### src/rtl/pov_column_sequencer_if.sv
// Column-sequencer bundle: index trigger and enable in, column timing and
// status out. The sequencer side uses the slave modport.
//
// Handshake: col_strobe is a valid-only pulse with no ready. Downstream must
// take col_idx (and frame_start) in the one cycle col_strobe is high. There is
// no backpressure. frame_start only ever rises together with col_strobe.
interface pov_column_sequencer_if #(
  parameter int CNT_W     = 28,
  parameter int COLS_LOG2 = 8
);
  logic                 trigger;
  logic                 enable;
  logic [COLS_LOG2-1:0] col_idx;
  logic                 col_strobe;
  logic                 frame_start;
  logic                 locked;
  logic                 stall;
  logic [CNT_W-1:0]     period_out;
  logic [2:0]           dbg_state;

  modport master (
    output trigger, enable,
    input  col_idx, col_strobe, frame_start, locked, stall, period_out, dbg_state
  );

  modport slave (
    input  trigger, enable,
    output col_idx, col_strobe, frame_start, locked, stall, period_out, dbg_state
  );
endinterface

### src/rtl/pov_column_sequencer.sv
// Speed-tracking POV column sequencer. It measures the rotor period between
// accepted index edges and splits each revolution into 2**COLS_LOG2 equal
// column slots. It issues one strobe plus a column index per slot.
module pov_column_sequencer #(
  parameter int CNT_W        = 28,
  parameter int COLS_LOG2    = 8,
  parameter int MIN_REV_CLKS = 1024,
  parameter int TIMEOUT_CLKS = 2**27
) (
  input  logic                  sys_clk,
  input  logic                  rst,
  pov_column_sequencer_if.slave seq_if
);

  typedef enum logic [2:0] {
    S_IDLE  = 3'd0,
    S_ACQ0  = 3'd1,
    S_ACQ1  = 3'd2,
    S_RUN   = 3'd3,
    S_STALL = 3'd4
  } state_e;

  localparam logic [CNT_W-1:0]     CNT_MAX     = '1;
  localparam logic [CNT_W-1:0]     CNT_ONE     = CNT_W'(1);
  localparam logic [CNT_W-1:0]     MIN_CNT     = CNT_W'(MIN_REV_CLKS);
  localparam logic [CNT_W-1:0]     TIMEOUT_CNT = CNT_W'(TIMEOUT_CLKS);
  localparam logic [COLS_LOG2-1:0] LAST_COL    = '1;

  state_e               state_q, state_d;
  logic                 sync1_q, sync2_q, sync3_q, edge_q;
  logic [CNT_W-1:0]     rev_cnt_q, rev_cnt_d;
  logic [CNT_W-1:0]     col_period_q, col_period_d;
  logic [CNT_W-1:0]     timer_q, timer_d;
  logic [CNT_W-1:0]     period_q, period_d;
  logic [COLS_LOG2-1:0] col_idx_q, col_idx_d;
  logic                 strobe_q, strobe_d;
  logic                 frame_q, frame_d;
  logic                 seq_on_q, seq_on_d;

  logic                 edge_ok;
  logic                 timeout;
  logic [CNT_W-1:0]     shifted;
  logic [CNT_W-1:0]     new_col_period;

  // Edges count only once the debounce window has elapsed. The exceptions are
  // ACQ0 and STALL, where any edge counts as the first edge of a revolution.
  assign edge_ok = edge_q &&
                   ((state_q == S_ACQ0) || (state_q == S_STALL) || (rev_cnt_q >= MIN_CNT));
  assign timeout = (rev_cnt_q == TIMEOUT_CNT);

  // Truncating division by the column count. Clamp to 1 so the timer never underflows.
  assign shifted        = rev_cnt_q >> COLS_LOG2;
  assign new_col_period = (shifted == '0) ? CNT_ONE : shifted;

  // Next-state, counter and column-engine logic. An accepted edge overrides
  // timer expiry, and enable=0 overrides everything.
  always_comb begin
    state_d      = state_q;
    rev_cnt_d    = (rev_cnt_q == CNT_MAX) ? rev_cnt_q : rev_cnt_q + CNT_ONE;
    col_period_d = col_period_q;
    timer_d      = timer_q;
    period_d     = period_q;
    col_idx_d    = col_idx_q;
    strobe_d     = 1'b0;
    frame_d      = 1'b0;
    seq_on_d     = seq_on_q;

    // Free-running column engine. It stops after the last column is strobed.
    if (seq_on_q) begin
      if (timer_q == '0) begin
        strobe_d  = 1'b1;
        col_idx_d = col_idx_q + COLS_LOG2'(1);
        timer_d   = col_period_q - CNT_ONE;
        seq_on_d  = (col_idx_d != LAST_COL);
      end else begin
        timer_d = timer_q - CNT_ONE;
      end
    end

    case (state_q)
      S_IDLE: begin
        rev_cnt_d = '0;
        if (seq_if.enable) state_d = S_ACQ0;
      end
      S_ACQ0: begin
        // rev_cnt restarts at 1, so it reads the clocks elapsed since the
        // accepted edge. The next edge then latches the exact edge spacing.
        if (edge_ok) begin
          rev_cnt_d = CNT_ONE;
          state_d   = S_ACQ1;
        end
      end
      S_ACQ1, S_RUN: begin
        if (edge_ok) begin
          rev_cnt_d    = CNT_ONE;
          period_d     = rev_cnt_q;
          col_period_d = new_col_period;
          timer_d      = new_col_period - CNT_ONE;
          col_idx_d    = '0;
          strobe_d     = 1'b1;
          frame_d      = 1'b1;
          seq_on_d     = 1'b1;
          state_d      = S_RUN;
        end else if (timeout) begin
          strobe_d = 1'b0;
          seq_on_d = 1'b0;
          state_d  = S_STALL;
        end
      end
      S_STALL: begin
        strobe_d = 1'b0;
        seq_on_d = 1'b0;
        if (edge_ok) begin
          rev_cnt_d = CNT_ONE;
          state_d   = S_ACQ1;
        end
      end
      default: state_d = S_IDLE;
    endcase

    if (!seq_if.enable) begin
      state_d      = S_IDLE;
      rev_cnt_d    = '0;
      col_period_d = '0;
      timer_d      = '0;
      period_d     = '0;
      col_idx_d    = '0;
      strobe_d     = 1'b0;
      frame_d      = 1'b0;
      seq_on_d     = 1'b0;
    end
  end

  // State, synchronizer and datapath registers. Synchronous reset clears all.
  always_ff @(posedge sys_clk) begin
    if (rst) begin
      state_q      <= S_IDLE;
      sync1_q      <= 1'b0;
      sync2_q      <= 1'b0;
      sync3_q      <= 1'b0;
      edge_q       <= 1'b0;
      rev_cnt_q    <= '0;
      col_period_q <= '0;
      timer_q      <= '0;
      period_q     <= '0;
      col_idx_q    <= '0;
      strobe_q     <= 1'b0;
      frame_q      <= 1'b0;
      seq_on_q     <= 1'b0;
    end else begin
      state_q      <= state_d;
      sync1_q      <= seq_if.trigger;
      sync2_q      <= sync1_q;
      sync3_q      <= sync2_q;
      edge_q       <= sync2_q & ~sync3_q;
      rev_cnt_q    <= rev_cnt_d;
      col_period_q <= col_period_d;
      timer_q      <= timer_d;
      period_q     <= period_d;
      col_idx_q    <= col_idx_d;
      strobe_q     <= strobe_d;
      frame_q      <= frame_d;
      seq_on_q     <= seq_on_d;
    end
  end

  assign seq_if.col_idx     = col_idx_q;
  assign seq_if.col_strobe  = strobe_q;
  assign seq_if.frame_start = frame_q;
  assign seq_if.locked      = (state_q == S_RUN);
  assign seq_if.stall       = (state_q == S_STALL);
  assign seq_if.period_out  = period_q;
  assign seq_if.dbg_state   = state_q;

endmodule

### src/flat_wrapper.sv
// flat-port wrapper written by rule: the top's interface ports become plain ports
module pov_column_sequencer_flat 
#(
  parameter int CNT_W        = 28,
  parameter int COLS_LOG2    = 8,
  parameter int MIN_REV_CLKS = 1024,
  parameter int TIMEOUT_CLKS = 2**27
)
  (sys_clk, rst, seq_if_trigger, seq_if_enable, seq_if_col_idx, seq_if_col_strobe, seq_if_frame_start, seq_if_locked, seq_if_stall, seq_if_period_out, seq_if_dbg_state);
  pov_column_sequencer_if #(.CNT_W(CNT_W), .COLS_LOG2(COLS_LOG2)) seq_if_i ();
  input  logic sys_clk;
  input  logic rst;
  input wire logic [$bits(seq_if_i.trigger)-1:0] seq_if_trigger;
  input wire logic [$bits(seq_if_i.enable)-1:0] seq_if_enable;
  output wire logic [$bits(seq_if_i.col_idx)-1:0] seq_if_col_idx;
  output wire logic [$bits(seq_if_i.col_strobe)-1:0] seq_if_col_strobe;
  output wire logic [$bits(seq_if_i.frame_start)-1:0] seq_if_frame_start;
  output wire logic [$bits(seq_if_i.locked)-1:0] seq_if_locked;
  output wire logic [$bits(seq_if_i.stall)-1:0] seq_if_stall;
  output wire logic [$bits(seq_if_i.period_out)-1:0] seq_if_period_out;
  output wire logic [$bits(seq_if_i.dbg_state)-1:0] seq_if_dbg_state;
  assign seq_if_i.trigger = seq_if_trigger;
  assign seq_if_i.enable = seq_if_enable;
  assign seq_if_col_idx = seq_if_i.col_idx;
  assign seq_if_col_strobe = seq_if_i.col_strobe;
  assign seq_if_frame_start = seq_if_i.frame_start;
  assign seq_if_locked = seq_if_i.locked;
  assign seq_if_stall = seq_if_i.stall;
  assign seq_if_period_out = seq_if_i.period_out;
  assign seq_if_dbg_state = seq_if_i.dbg_state;
  pov_column_sequencer #(.CNT_W(CNT_W), .COLS_LOG2(COLS_LOG2), .MIN_REV_CLKS(MIN_REV_CLKS), .TIMEOUT_CLKS(TIMEOUT_CLKS)) u_core (.sys_clk(sys_clk), .rst(rst), .seq_if(seq_if_i));
endmodule
### config.mk
export PLATFORM = ihp-sg13g2
export DESIGN_NAME = pov_column_sequencer_flat
export DESIGN_NICKNAME = d
export VERILOG_FILES = /design/src/rtl/pov_column_sequencer_if.sv /design/src/rtl/pov_column_sequencer.sv /design/src/flat_wrapper.sv
export SDC_FILE = /design/constraint.sdc
export NUM_CORES = 1
export LEC_CHECK = 0
export ABC_AREA = 1
export CORE_ASPECT_RATIO = 1.4
export CORE_MARGIN = 25
export CORE_UTILIZATION = 55
export DETAILED_ROUTE_END_ITERATION = 7
export DONT_BUFFER_PORTS = 1
export PLACE_DENSITY = 0.74
export SLEW_MARGIN = 20
export SYNTH_ARGS = -nofsm -noshare
export SYNTH_HDL_FRONTEND = slang
export SYNTH_SLANG_ARGS = --single-unit
### constraint.sdc
create_clock -name sys_clk -period 2.8 [get_ports sys_clk]
set_input_delay 0.56 -clock sys_clk [delete_from_list [all_inputs] [get_ports sys_clk]]
set_output_delay 0.56 -clock sys_clk [all_outputs]
set_load 0.005 [all_outputs]
==> results of run 1 <==
## power by group through the flow
stage / Clock, uW / Combinational [uW] / Sequential [uW]
floorplan: 0 / 39.7 / 2020
global placement: 0 / 50.3 / 2020
global route: 1370 / 62.1 / 2000
finish: 1290 / 53.3 / 2000
detailed placement: 0 / 50.5 / 2020
CTS: 1320 / 50.7 / 2000
## per-stage QoR
stage          instances  hold WS [ns]
2_1_floorplan        810         0.221
3_3_place_gp         796         0.227
3_5_place_dp         796         0.230
4_1_cts              822         0.238
5_1_grt              822         0.243
6_report             822         0.234
## worst max path at each step
stage / slack (ns) / start / cells after the start / to
3_3_place_gp: 0.47 / u_core.rev_cnt_q[0] / 17 / u_core.rev_cnt_q[9]
4_1_cts: 0.40 / u_core.rev_cnt_q[0] / 17 / u_core.rev_cnt_q[8]
3_5_place_dp: 0.45 / u_core.rev_cnt_q[0] / 17 / u_core.rev_cnt_q[8]
2_1_floorplan: 0.94 / u_core.rev_cnt_q[1] / 19 / u_core.rev_cnt_q[20]
6_report: 0.41 / u_core.rev_cnt_q[0] / 17 / u_core.rev_cnt_q[5]
5_1_grt: 0.14 / u_core.rev_cnt_q[1] / 17 / u_core.rev_cnt_q[8]
## layout make-up
class / instances / area (um^2) / area share, %
Multi-Input combinational cell: 482 / 4440 / 38.0
Tie cell: 103 / 748 / 6.40
Clock inverter: 9 / 49.0 / 0.419
Clock buffer: 17 / 749 / 6.41
Sequential cell: 103 / 5050 / 43.2
Timing Repair Buffer: 32 / 232 / 1.99
Inverter: 76 / 421 / 3.60
## cell families (layout without fill, tap and decap cells)
logic type | Yosys count | after routing | share of synthesized area [%]
buffers and inverters | 122 | 134 | 7.76
XOR/XNOR | 33 | 33 | 4.65
flip-flops | 103 | 103 | 49.0
AND/OR/NAND/NOR | 297 | 297 | 24.6
other | 1 | 103 | 0.0705
AO/OA/AOI/OAI | 152 | 152 | 13.9
## state kept, by name (all words and copies together), names as in the netlist, 3 cells and up
register	flops
u_core.rev_cnt_q	28
u_core.timer_q	28
u_core.seq_if.period_out	16
u_core.col_period_q	13
u_core.seq_if.col_idx	8
u_core.seq_if.dbg_state	3
## Yosys cell counts, drive strengths merged (8+ instances only)
master and instances:
buf 46, inv 76, xnor2 33, nor2 83
o21ai 55, a22oi 10, nor3 29, nand4 13
nor2b 8, nand2 114, a21oi 80, nand2b 9
nand3 25, dfrbpq 103
## layer usage
layer	routed length, um	track usage (%)	vias up
Metal1	-	-	2518
Metal2	10600	21.0	2147
Metal3	7240	10.3	177
Metal4	983	0.0892	0
Metal5	0	0	-
## critical path: stages (launching register included)
cell	delay, ns
dfrbpq_1	0.21
nand3_1	0.17
nor2_2	0.12
nand2_2	0.08
nor2_2	0.09
nand2_2	0.07
nor2_2	0.12
nand2b_2	0.12
nor2_2	0.06
nand3_1	0.09
nor3_1	0.12
nand4_1	0.13
nor3_2	0.17
nand3_1	0.23
nor2b_2	0.15
inv_4	0.06
buf_1	0.15
a21oi_1	0.10
==> results.py, run 1 <==
metrics = {
    "status": {
        "outcome": "finished, violations left",
        "violations": "max-fanout violations",
    },
    "clocking": {
        "clock_sinks": 103,
        "cts_tree": "built",
        "clk_pin_slew_ns": 0.03,
        "cts.repair.resized": 0,
        "post-cts-setup-buffer-count": 0,
        "root_buffer": "buf_8",
        "cts_hold_repair.buffers": 0,
        "cts_buffers": 17,
        "htreeDepth": 4,
        "cts.path.max_buffers": 2,
        "clkLatencyLatePin_ns": 0.30,
    },
    "yosys": {
        "syn_avg_cell_area_um2": 14.5,
        "synth_area_um2": 10300,
        "ys_types": 30,
        "synth_area_leader_cell": "dfrbpq_1",
        "synth_area_leaders": "dfrbpq_1, nand2_1, a21oi_1, nor2_1, o21ai_1",
        "netlist_instances": 708,
        "synth_seq_cells": 103,
        "yosysWarnings": 1,
        "ys_seq_area_share_pct": 49.0,
        "yosys.area.top_type_share_pct": 49.0,
        "synthFlopType": "dfrbpq_1",
    },
    "detailed_routing": {
        "vias_per_cell": 5.89,
        "post-route-drc-count": 0,
        "finalWirelength_mm": 18.8,
        "wl_per_cell_um": 22.9,
        "ant_nets": 0,
        "firstDrtPassIters": 5,
        "dr_total_vias": 4842,
        "drt_iter0_markers": 309,
    },
    "timing": {
        "fin_setup_tns_ns": 0,
        "finalWorstSetupSlack_ns": 0.410,
        "finalSetupViolCount": 0,
        "drv_fanout": 1,
        "hold_viol_final": 0,
        "finalMaxSlewViolations": 0,
        "layout_min_cycle_time_ns": 2.39,
        "worstMarginPinSlew_ns": 0.453,
        "fmax_mhz": 418,
        "min_period_over_period_pct": 85.3,
        "rsz0062_at_grt": "no",
        "slew_headroom_pct": 82.0,
        "fin_skew_ns": 0.00309,
    },
    "worst_setup_path": {
        "worstPathRequired_ns": 2.97,
        "cp-start-kind": "register",
        "rr_endpoint": "u_core.rev_cnt_q[5]",
        "reg2reg_slack_ns": 0.41,
        "r2r_cells": 17,
        "crit_fanout": 7,
        "criticalPathCategory": "reg2reg",
        "worstReg2RegStart": "u_core.rev_cnt_q[0]",
        "worstPathArrival_ns": 2.56,
        "worstSetupEndpointType": "register",
    },
    "worst_hold_path": {
        "hp-class": "reg2reg",
        "holdCritStartpoint": "u_core.sync3_q",
        "holdPathStages": 1,
        "hold_end": "u_core.edge_q",
    },
    "layout": {
        "n_fill_cell": 925,
        "final_cell_mix": "nand2_1, dfrbpq_1, tiehi",
        "final_area_um2": 11700,
        "area_delta_synth_final_pct": 13.5,
        "drive_gt1_share_pct": 6.45,
        "diodes": 0,
        "nets": 819,
        "final_core_util_pct": 64.2,
        "layout_commonest_cell": "nand2_1",
    },
    "power_and_ir_drop": {
        "clkPwrFrac_pct": 38.7,
        "power.density_nw_per_um2": 286,
        "combPwrFrac_pct": 1.6,
        "power_uw": 3350,
        "intPower_uw": 2870,
        "sw_frac_of_total_pct": 14.2,
        "leakage_uw": 0.466,
        "ir_drop_uv": 6100,
        "seqPwrFrac_pct": 59.8,
        "power_switching_uw": 474,
    },
    "floorplanning": {
        "die-area_um2": 35100,
        "num_io_pins": 47,
        "core_area_um2": 18200,
        "tap_cells": 0,
        "die_x_um": 166,
        "start_util_pct": 56.5,
        "die_h_um": 212,
        "rows": 42,
    },
    "placement": {
        "hpwl_mm": 15.2,
        "post-place-ws_ns": 0.446,
        "port_buffers": 0,
        "gp_congestion": 0.482,
        "place_area_um2": 10900,
    },
    "grt": {
        "antenna_found_initial": 0,
        "grt_max_degree": 17,
        "grt_pass1_vias": 4735,
        "grt_pass1_wl_mm": 30.7,
        "grt_usage_pct": 7.51,
        "grt_overflow": 0,
    },
    "job": {
        "max-cap-violations": 0,
    },
}
Note: power is estimated with default switching activity, not from simulation.
==> inputs of run 2 (changes only) <==
Settings changed: ABC_AREA 1 to default, PLACE_DENSITY 0.74 to 0.73.
==> results.py, run 2 <==
metrics = {
    "status": {
        "outcome": "finished, violations left",
        "violations": "max-fanout violations",
    },
    "detailed_routing": {
        "wl_metal4_mm": 1.85,
        "wl_metal2_mm": 13.6,
        "dr_total_vias": 5907,
        "post-route-drc-count": 0,
        "ant_nets": 0,
        "vias_per_cell": 6.78,
        "firstDrtPassIters": 4,
        "metal3_length_mm": 8.76,
        "drt_iter0_markers": 420,
        "wl_per_cell_um": 27.8,
        "finalWirelength_mm": 24.3,
    },
    "timing": {
        "fin_setup_tns_ns": 0,
        "slew_headroom_pct": 78.2,
        "drv_fanout": 1,
        "finalMaxSlewViolations": 0,
        "hold_viol_final": 0,
        "fin_skew_ns": 0.0187,
        "worstMarginPinSlew_ns": 0.546,
        "layout_min_cycle_time_ns": 2.22,
        "min_period_over_period_pct": 79.3,
        "fmax_mhz": 451,
        "rsz0062_at_grt": "no",
        "finalSetupViolCount": 0,
    },
    "yosys": {
        "synthMostInstantiatedCell": "dfrbpq_1",
        "ys_types": 38,
        "synth_seq_cells": 103,
        "synth_area_leaders": "dfrbpq_1, a21oi_1, nand2_1, o21ai_1, xor2_1",
        "ys_seq_area_share_pct": 42.0,
        "synth_common_cells": "dfrbpq_1, nand2_1, a21oi_1, o21ai_1, buf_1",
        "yosysWarnings": 1,
        "synth_area_um2": 12000,
        "syn_avg_cell_area_um2": 15.4,
        "synthFlopType": "dfrbpq_1",
        "yosys.area.top_type_share_pct": 42.0,
        "synth_area_leader_cell": "dfrbpq_1",
        "netlist_instances": 780,
    },
    "floorplanning": {
        "die_x_um": 175,
        "die_h_um": 225,
        "num_io_pins": 47,
        "rows": 45,
        "tap_cells": 0,
        "start_util_pct": 56.8,
        "core_area_um2": 21100,
        "die-area_um2": 39300,
    },
    "clocking": {
        "root_buffer": "buf_8",
        "clkLatencyLatePin_ns": 0.31,
        "cts.path.max_buffers": 2,
        "cts_buffers": 17,
        "cts.repair.resized": 0,
        "cts_hold_repair.buffers": 0,
        "cts_tree": "built",
        "clk_pin_slew_ns": 0.03,
        "htreeDepth": 4,
        "post-cts-setup-buffer-count": 0,
        "clock_sinks": 103,
    },
    "layout": {
        "final_core_util_pct": 60.8,
        "drive_gt1_share_pct": 5.51,
        "nets": 868,
        "final_cell_mix": "dfrbpq_1, tiehi, nand2_1",
        "area_delta_synth_final_pct": 7.04,
        "diodes": 0,
    },
    "worst_setup_path": {
        "worstPathArrival_ns": 2.41,
        "worstReg2RegStart": "u_core.rev_cnt_q[21]",
        "cp-startpoint": "u_core.rev_cnt_q[21]",
        "criticalPathCategory": "reg2reg",
        "worstPathRequired_ns": 2.99,
        "worstSetupEndpointType": "register",
        "crit_fanout": 8,
        "cp-start-kind": "register",
    },
    "grt": {
        "grt_pass1_wl_mm": 37.9,
        "grt_max_degree": 17,
        "grt_usage_pct": 8.27,
        "antenna_found_initial": 0,
        "grt_pass1_vias": 5620,
        "grt_overflow": 0,
    },
    "worst_hold_path": {
        "holdCritStartpoint": "u_core.sync3_q",
        "hp-class": "reg2reg",
    },
    "placement": {
        "port_buffers": 0,
        "hpwl_mm": 19.0,
        "gp_congestion": 0.519,
    },
    "power_and_ir_drop": {
        "leakage_uw": 0.579,
        "ir_drop_uv": 4150,
        "power.density_nw_per_um2": 260,
    },
    "job": {
        "max-cap-violations": 0,
    },
}
run 2: report_power, final:
| part | internal, uW | switching (uW) | total [uW] |
|---|---|---|---|
| logic | 6.48 | 33.8 | 40.3 |
| registers | 1990 | 2.02 | 2000 |
| clock network | 865 | 445 | 1310 |
run 2: cell families (layout without fill, tap and decap cells):
kind of cell | Yosys count | count (layout) | share of synthesized area (%)
simple gates | 350 | 350 | 28.4
mux | 5 | 5 | 0.755
buf+inv | 117 | 106 | 10.2
xor+xnor | 44 | 44 | 5.32
compound gates | 160 | 160 | 13.2
flops | 103 | 103 | 42.0
other cells | 1 | 103 | 0.0604
run 2: worst paths after layout:
path                            cells after the start  slack (ns)                 end
worst max-delay path                                8        0.58  u_core.timer_q[23]
worst min-delay path                                1        0.23       u_core.edge_q
worst max register to register                      8        0.58  u_core.timer_q[23]
worst min register to register                      1        0.23       u_core.edge_q
run 2: worst max-delay path, cell delays in order (launching register included):
cell,delay [ns]
dfrbpq_1,0.26
nor3_2,0.20
nand4_1,0.33
o21ai_1,0.42
buf_1,0.27
nand2_1,0.21
buf_1,0.18
nor2_1,0.11
mux2_1,0.12
run 2: stage by stage:
stage	instance area, um^2	instances	hold WS (ns)	setup slack, ns	total power (uW)
floorplan	12700	882	0.214	1.41	2050
global placement	12100	845	0.218	0.773	2050
detailed placement	12100	845	0.224	0.650	2050
CTS	12900	871	0.236	0.651	3370
global route	12900	871	0.240	0.422	3430
finish	12900	871	0.230	0.581	3350
run 2: routing by layer:
metal / share of wire [%] / GRT usage, % / vias up
Metal4: 7.6 / 1.03 / 6
Metal3: 36 / 10.6 / 307
Metal2: 56 / 22.9 / 2723
Metal5: 0.099 / 0 / -
Metal1: - / - / 2871
run 2: layout make-up:
class | instances | area (um^2)
clock buffers | 17 | 749
clock inverters | 9 | 49.0
fillers | 1117 | 8290
inverters | 27 | 147
multi-input cells | 559 | 5730
flip-flops and latches | 103 | 5050
tie cells | 103 | 748
repair buffers | 53 | 385
==> inputs of run 3 (changes only) <==
Clock period 2.8 ns to 2.32 ns, I/O delays scaled along.
==> results.py, run 3 (synthesis gave the netlist of run 2 again) <==
metrics = {
    "status": {
        "outcome": "finished, violations left",
        "violations": "max-fanout violations",
    },
    "worst_setup_path": {
        "worstPathRequired_ns": 2.48,
        "r2r_cells": 6,
        "worstPathArrival_ns": 2.22,
        "crit_fanout": 8,
        "reg2reg_slack_ns": 0.26,
        "worstSetupEndpointType": "register",
        "rr_endpoint": "u_core.timer_q[9]",
        "cp-start-kind": "register",
        "worstReg2RegStart": "u_core.timer_q[23]",
        "criticalPathCategory": "reg2reg",
    },
    "layout": {
        "nets": 871,
        "n_fill_cell": 1118,
        "final_cell_mix": "dfrbpq_1, tiehi, nand2_1",
        "area_delta_synth_final_pct": 7.24,
        "drive_gt1_share_pct": 5.61,
        "diodes": 0,
        "final_area_um2": 12900,
    },
    "clocking": {
        "clkLatencyLatePin_ns": 0.30,
        "cts_hold_repair.buffers": 0,
        "clock_sinks": 103,
        "cts_tree": "built",
        "htreeDepth": 4,
        "cts_buffers": 17,
        "cts.path.max_buffers": 2,
        "clk_pin_slew_ns": 0.03,
        "post-cts-setup-buffer-count": 0,
        "cts.repair.resized": 0,
        "root_buffer": "buf_8",
    },
    "job": {
        "max-cap-violations": 0,
    },
    "floorplanning": {
        "tap_cells": 0,
        "die-area_um2": 39300,
        "core_area_um2": 21100,
        "die_x_um": 175,
        "num_io_pins": 47,
        "die_h_um": 225,
        "start_util_pct": 56.8,
        "rows": 45,
    },
    "worst_hold_path": {
        "holdPathStages": 1,
        "hp-class": "in2reg",
        "holdCritStartpoint": "rst",
        "hold_end": "u_core.sync2_q",
    },
    "grt": {
        "grt_pass1_wl_mm": 36.9,
        "grt_usage_pct": 8.07,
        "grt_max_degree": 17,
        "antenna_found_initial": 0,
        "grt_pass1_vias": 5470,
        "grt_overflow": 0,
    },
    "timing": {
        "finalMaxSlewViolations": 0,
        "fin_setup_tns_ns": 0,
        "min_period_over_period_pct": 88.9,
        "fin_skew_ns": 0.00646,
        "slew_headroom_pct": 81.2,
        "finalSetupViolCount": 0,
        "worstMarginPinSlew_ns": 0.473,
        "hold_viol_final": 0,
        "drv_fanout": 1,
        "rsz0062_at_grt": "no",
        "layout_min_cycle_time_ns": 2.06,
        "fmax_mhz": 485,
    },
    "detailed_routing": {
        "drt_iter0_markers": 434,
        "wl_metal4_mm": 1.75,
        "post-route-drc-count": 0,
        "firstDrtPassIters": 5,
        "wl_metal2_mm": 13.2,
        "ant_nets": 0,
        "wl_per_cell_um": 27.2,
        "metal3_length_mm": 8.80,
        "vias_per_cell": 6.69,
        "finalWirelength_mm": 23.8,
        "dr_total_vias": 5848,
    },
    "power_and_ir_drop": {
        "ir_drop_uv": 14100,
        "leakage_uw": 0.579,
        "power.density_nw_per_um2": 313,
    },
    "placement": {
        "gp_congestion": 0.577,
        "place_area_um2": 12100,
        "port_buffers": 0,
        "hpwl_mm": 18.9,
    },
}
run 3: worst max-delay path by stage:
stage                     slack, ns  cells past startpoint          startpoint                       end
final                          0.26                      6  u_core.timer_q[23]         u_core.timer_q[9]
after floorplan                0.93                      9   u_core.timer_q[8]        u_core.timer_q[23]
after CTS                      0.31                      6  u_core.timer_q[23]  u_core.seq_if.col_idx[6]
after global placement         0.35                      6  u_core.timer_q[23]  u_core.seq_if.col_idx[6]
after detailed placement       0.32                      6  u_core.timer_q[23]         u_core.timer_q[9]
after global routing           0.12                      6  u_core.timer_q[23]         u_core.timer_q[9]
run 3: metal layers:
layer	track usage (%)	up-vias	share of wire [%]
Metal1	-	2870	-
Metal2	22.7	2687	56
Metal3	10.3	283	37
Metal4	0.727	8	7.4
Metal5	0	-	0.059
run 3: final cells by class:
cell class,instances,area (um^2),area share [%]
Multi-Input combinational cell,559,5730,44.5
Tie cell,103,748,5.80
Clock buffer,17,749,5.82
Timing Repair Buffer,56,408,3.17
Clock inverter,9,49.0,0.380
Sequential cell,103,5050,39.2
Inverter,27,147,1.14
run 3: critical path, stage by stage, from the launching register on:
cell and delay, ns:
dfrbpq_1 0.20, nor4_2 0.33, nand4_1 0.50, nor3_2 0.48, a21oi_1 0.16, a21o_1 0.13, a221oi_1 0.12
run 3: power breakdown:
part | total [uW] | switching [uW] | internal, uW
clock | 1570 | 528 | 1040
combinational | 48.7 | 40.7 | 7.95
sequential | 2410 | 2.33 | 2410
run 3: per-stage QoR:
stage	hold WS [ns]	setup slack (ns)	utilization, %	power [uW]	std cells
2_1_floorplan	0.214	0.933	-	2470	882
3_3_place_gp	0.222	0.352	57.1	2480	848
3_5_place_dp	0.227	0.316	57.1	2480	848
4_1_cts	0.197	0.313	60.9	4050	874
5_1_grt	0.190	0.120	60.9	4120	874
6_report	0.218	0.258	60.9	4030	874
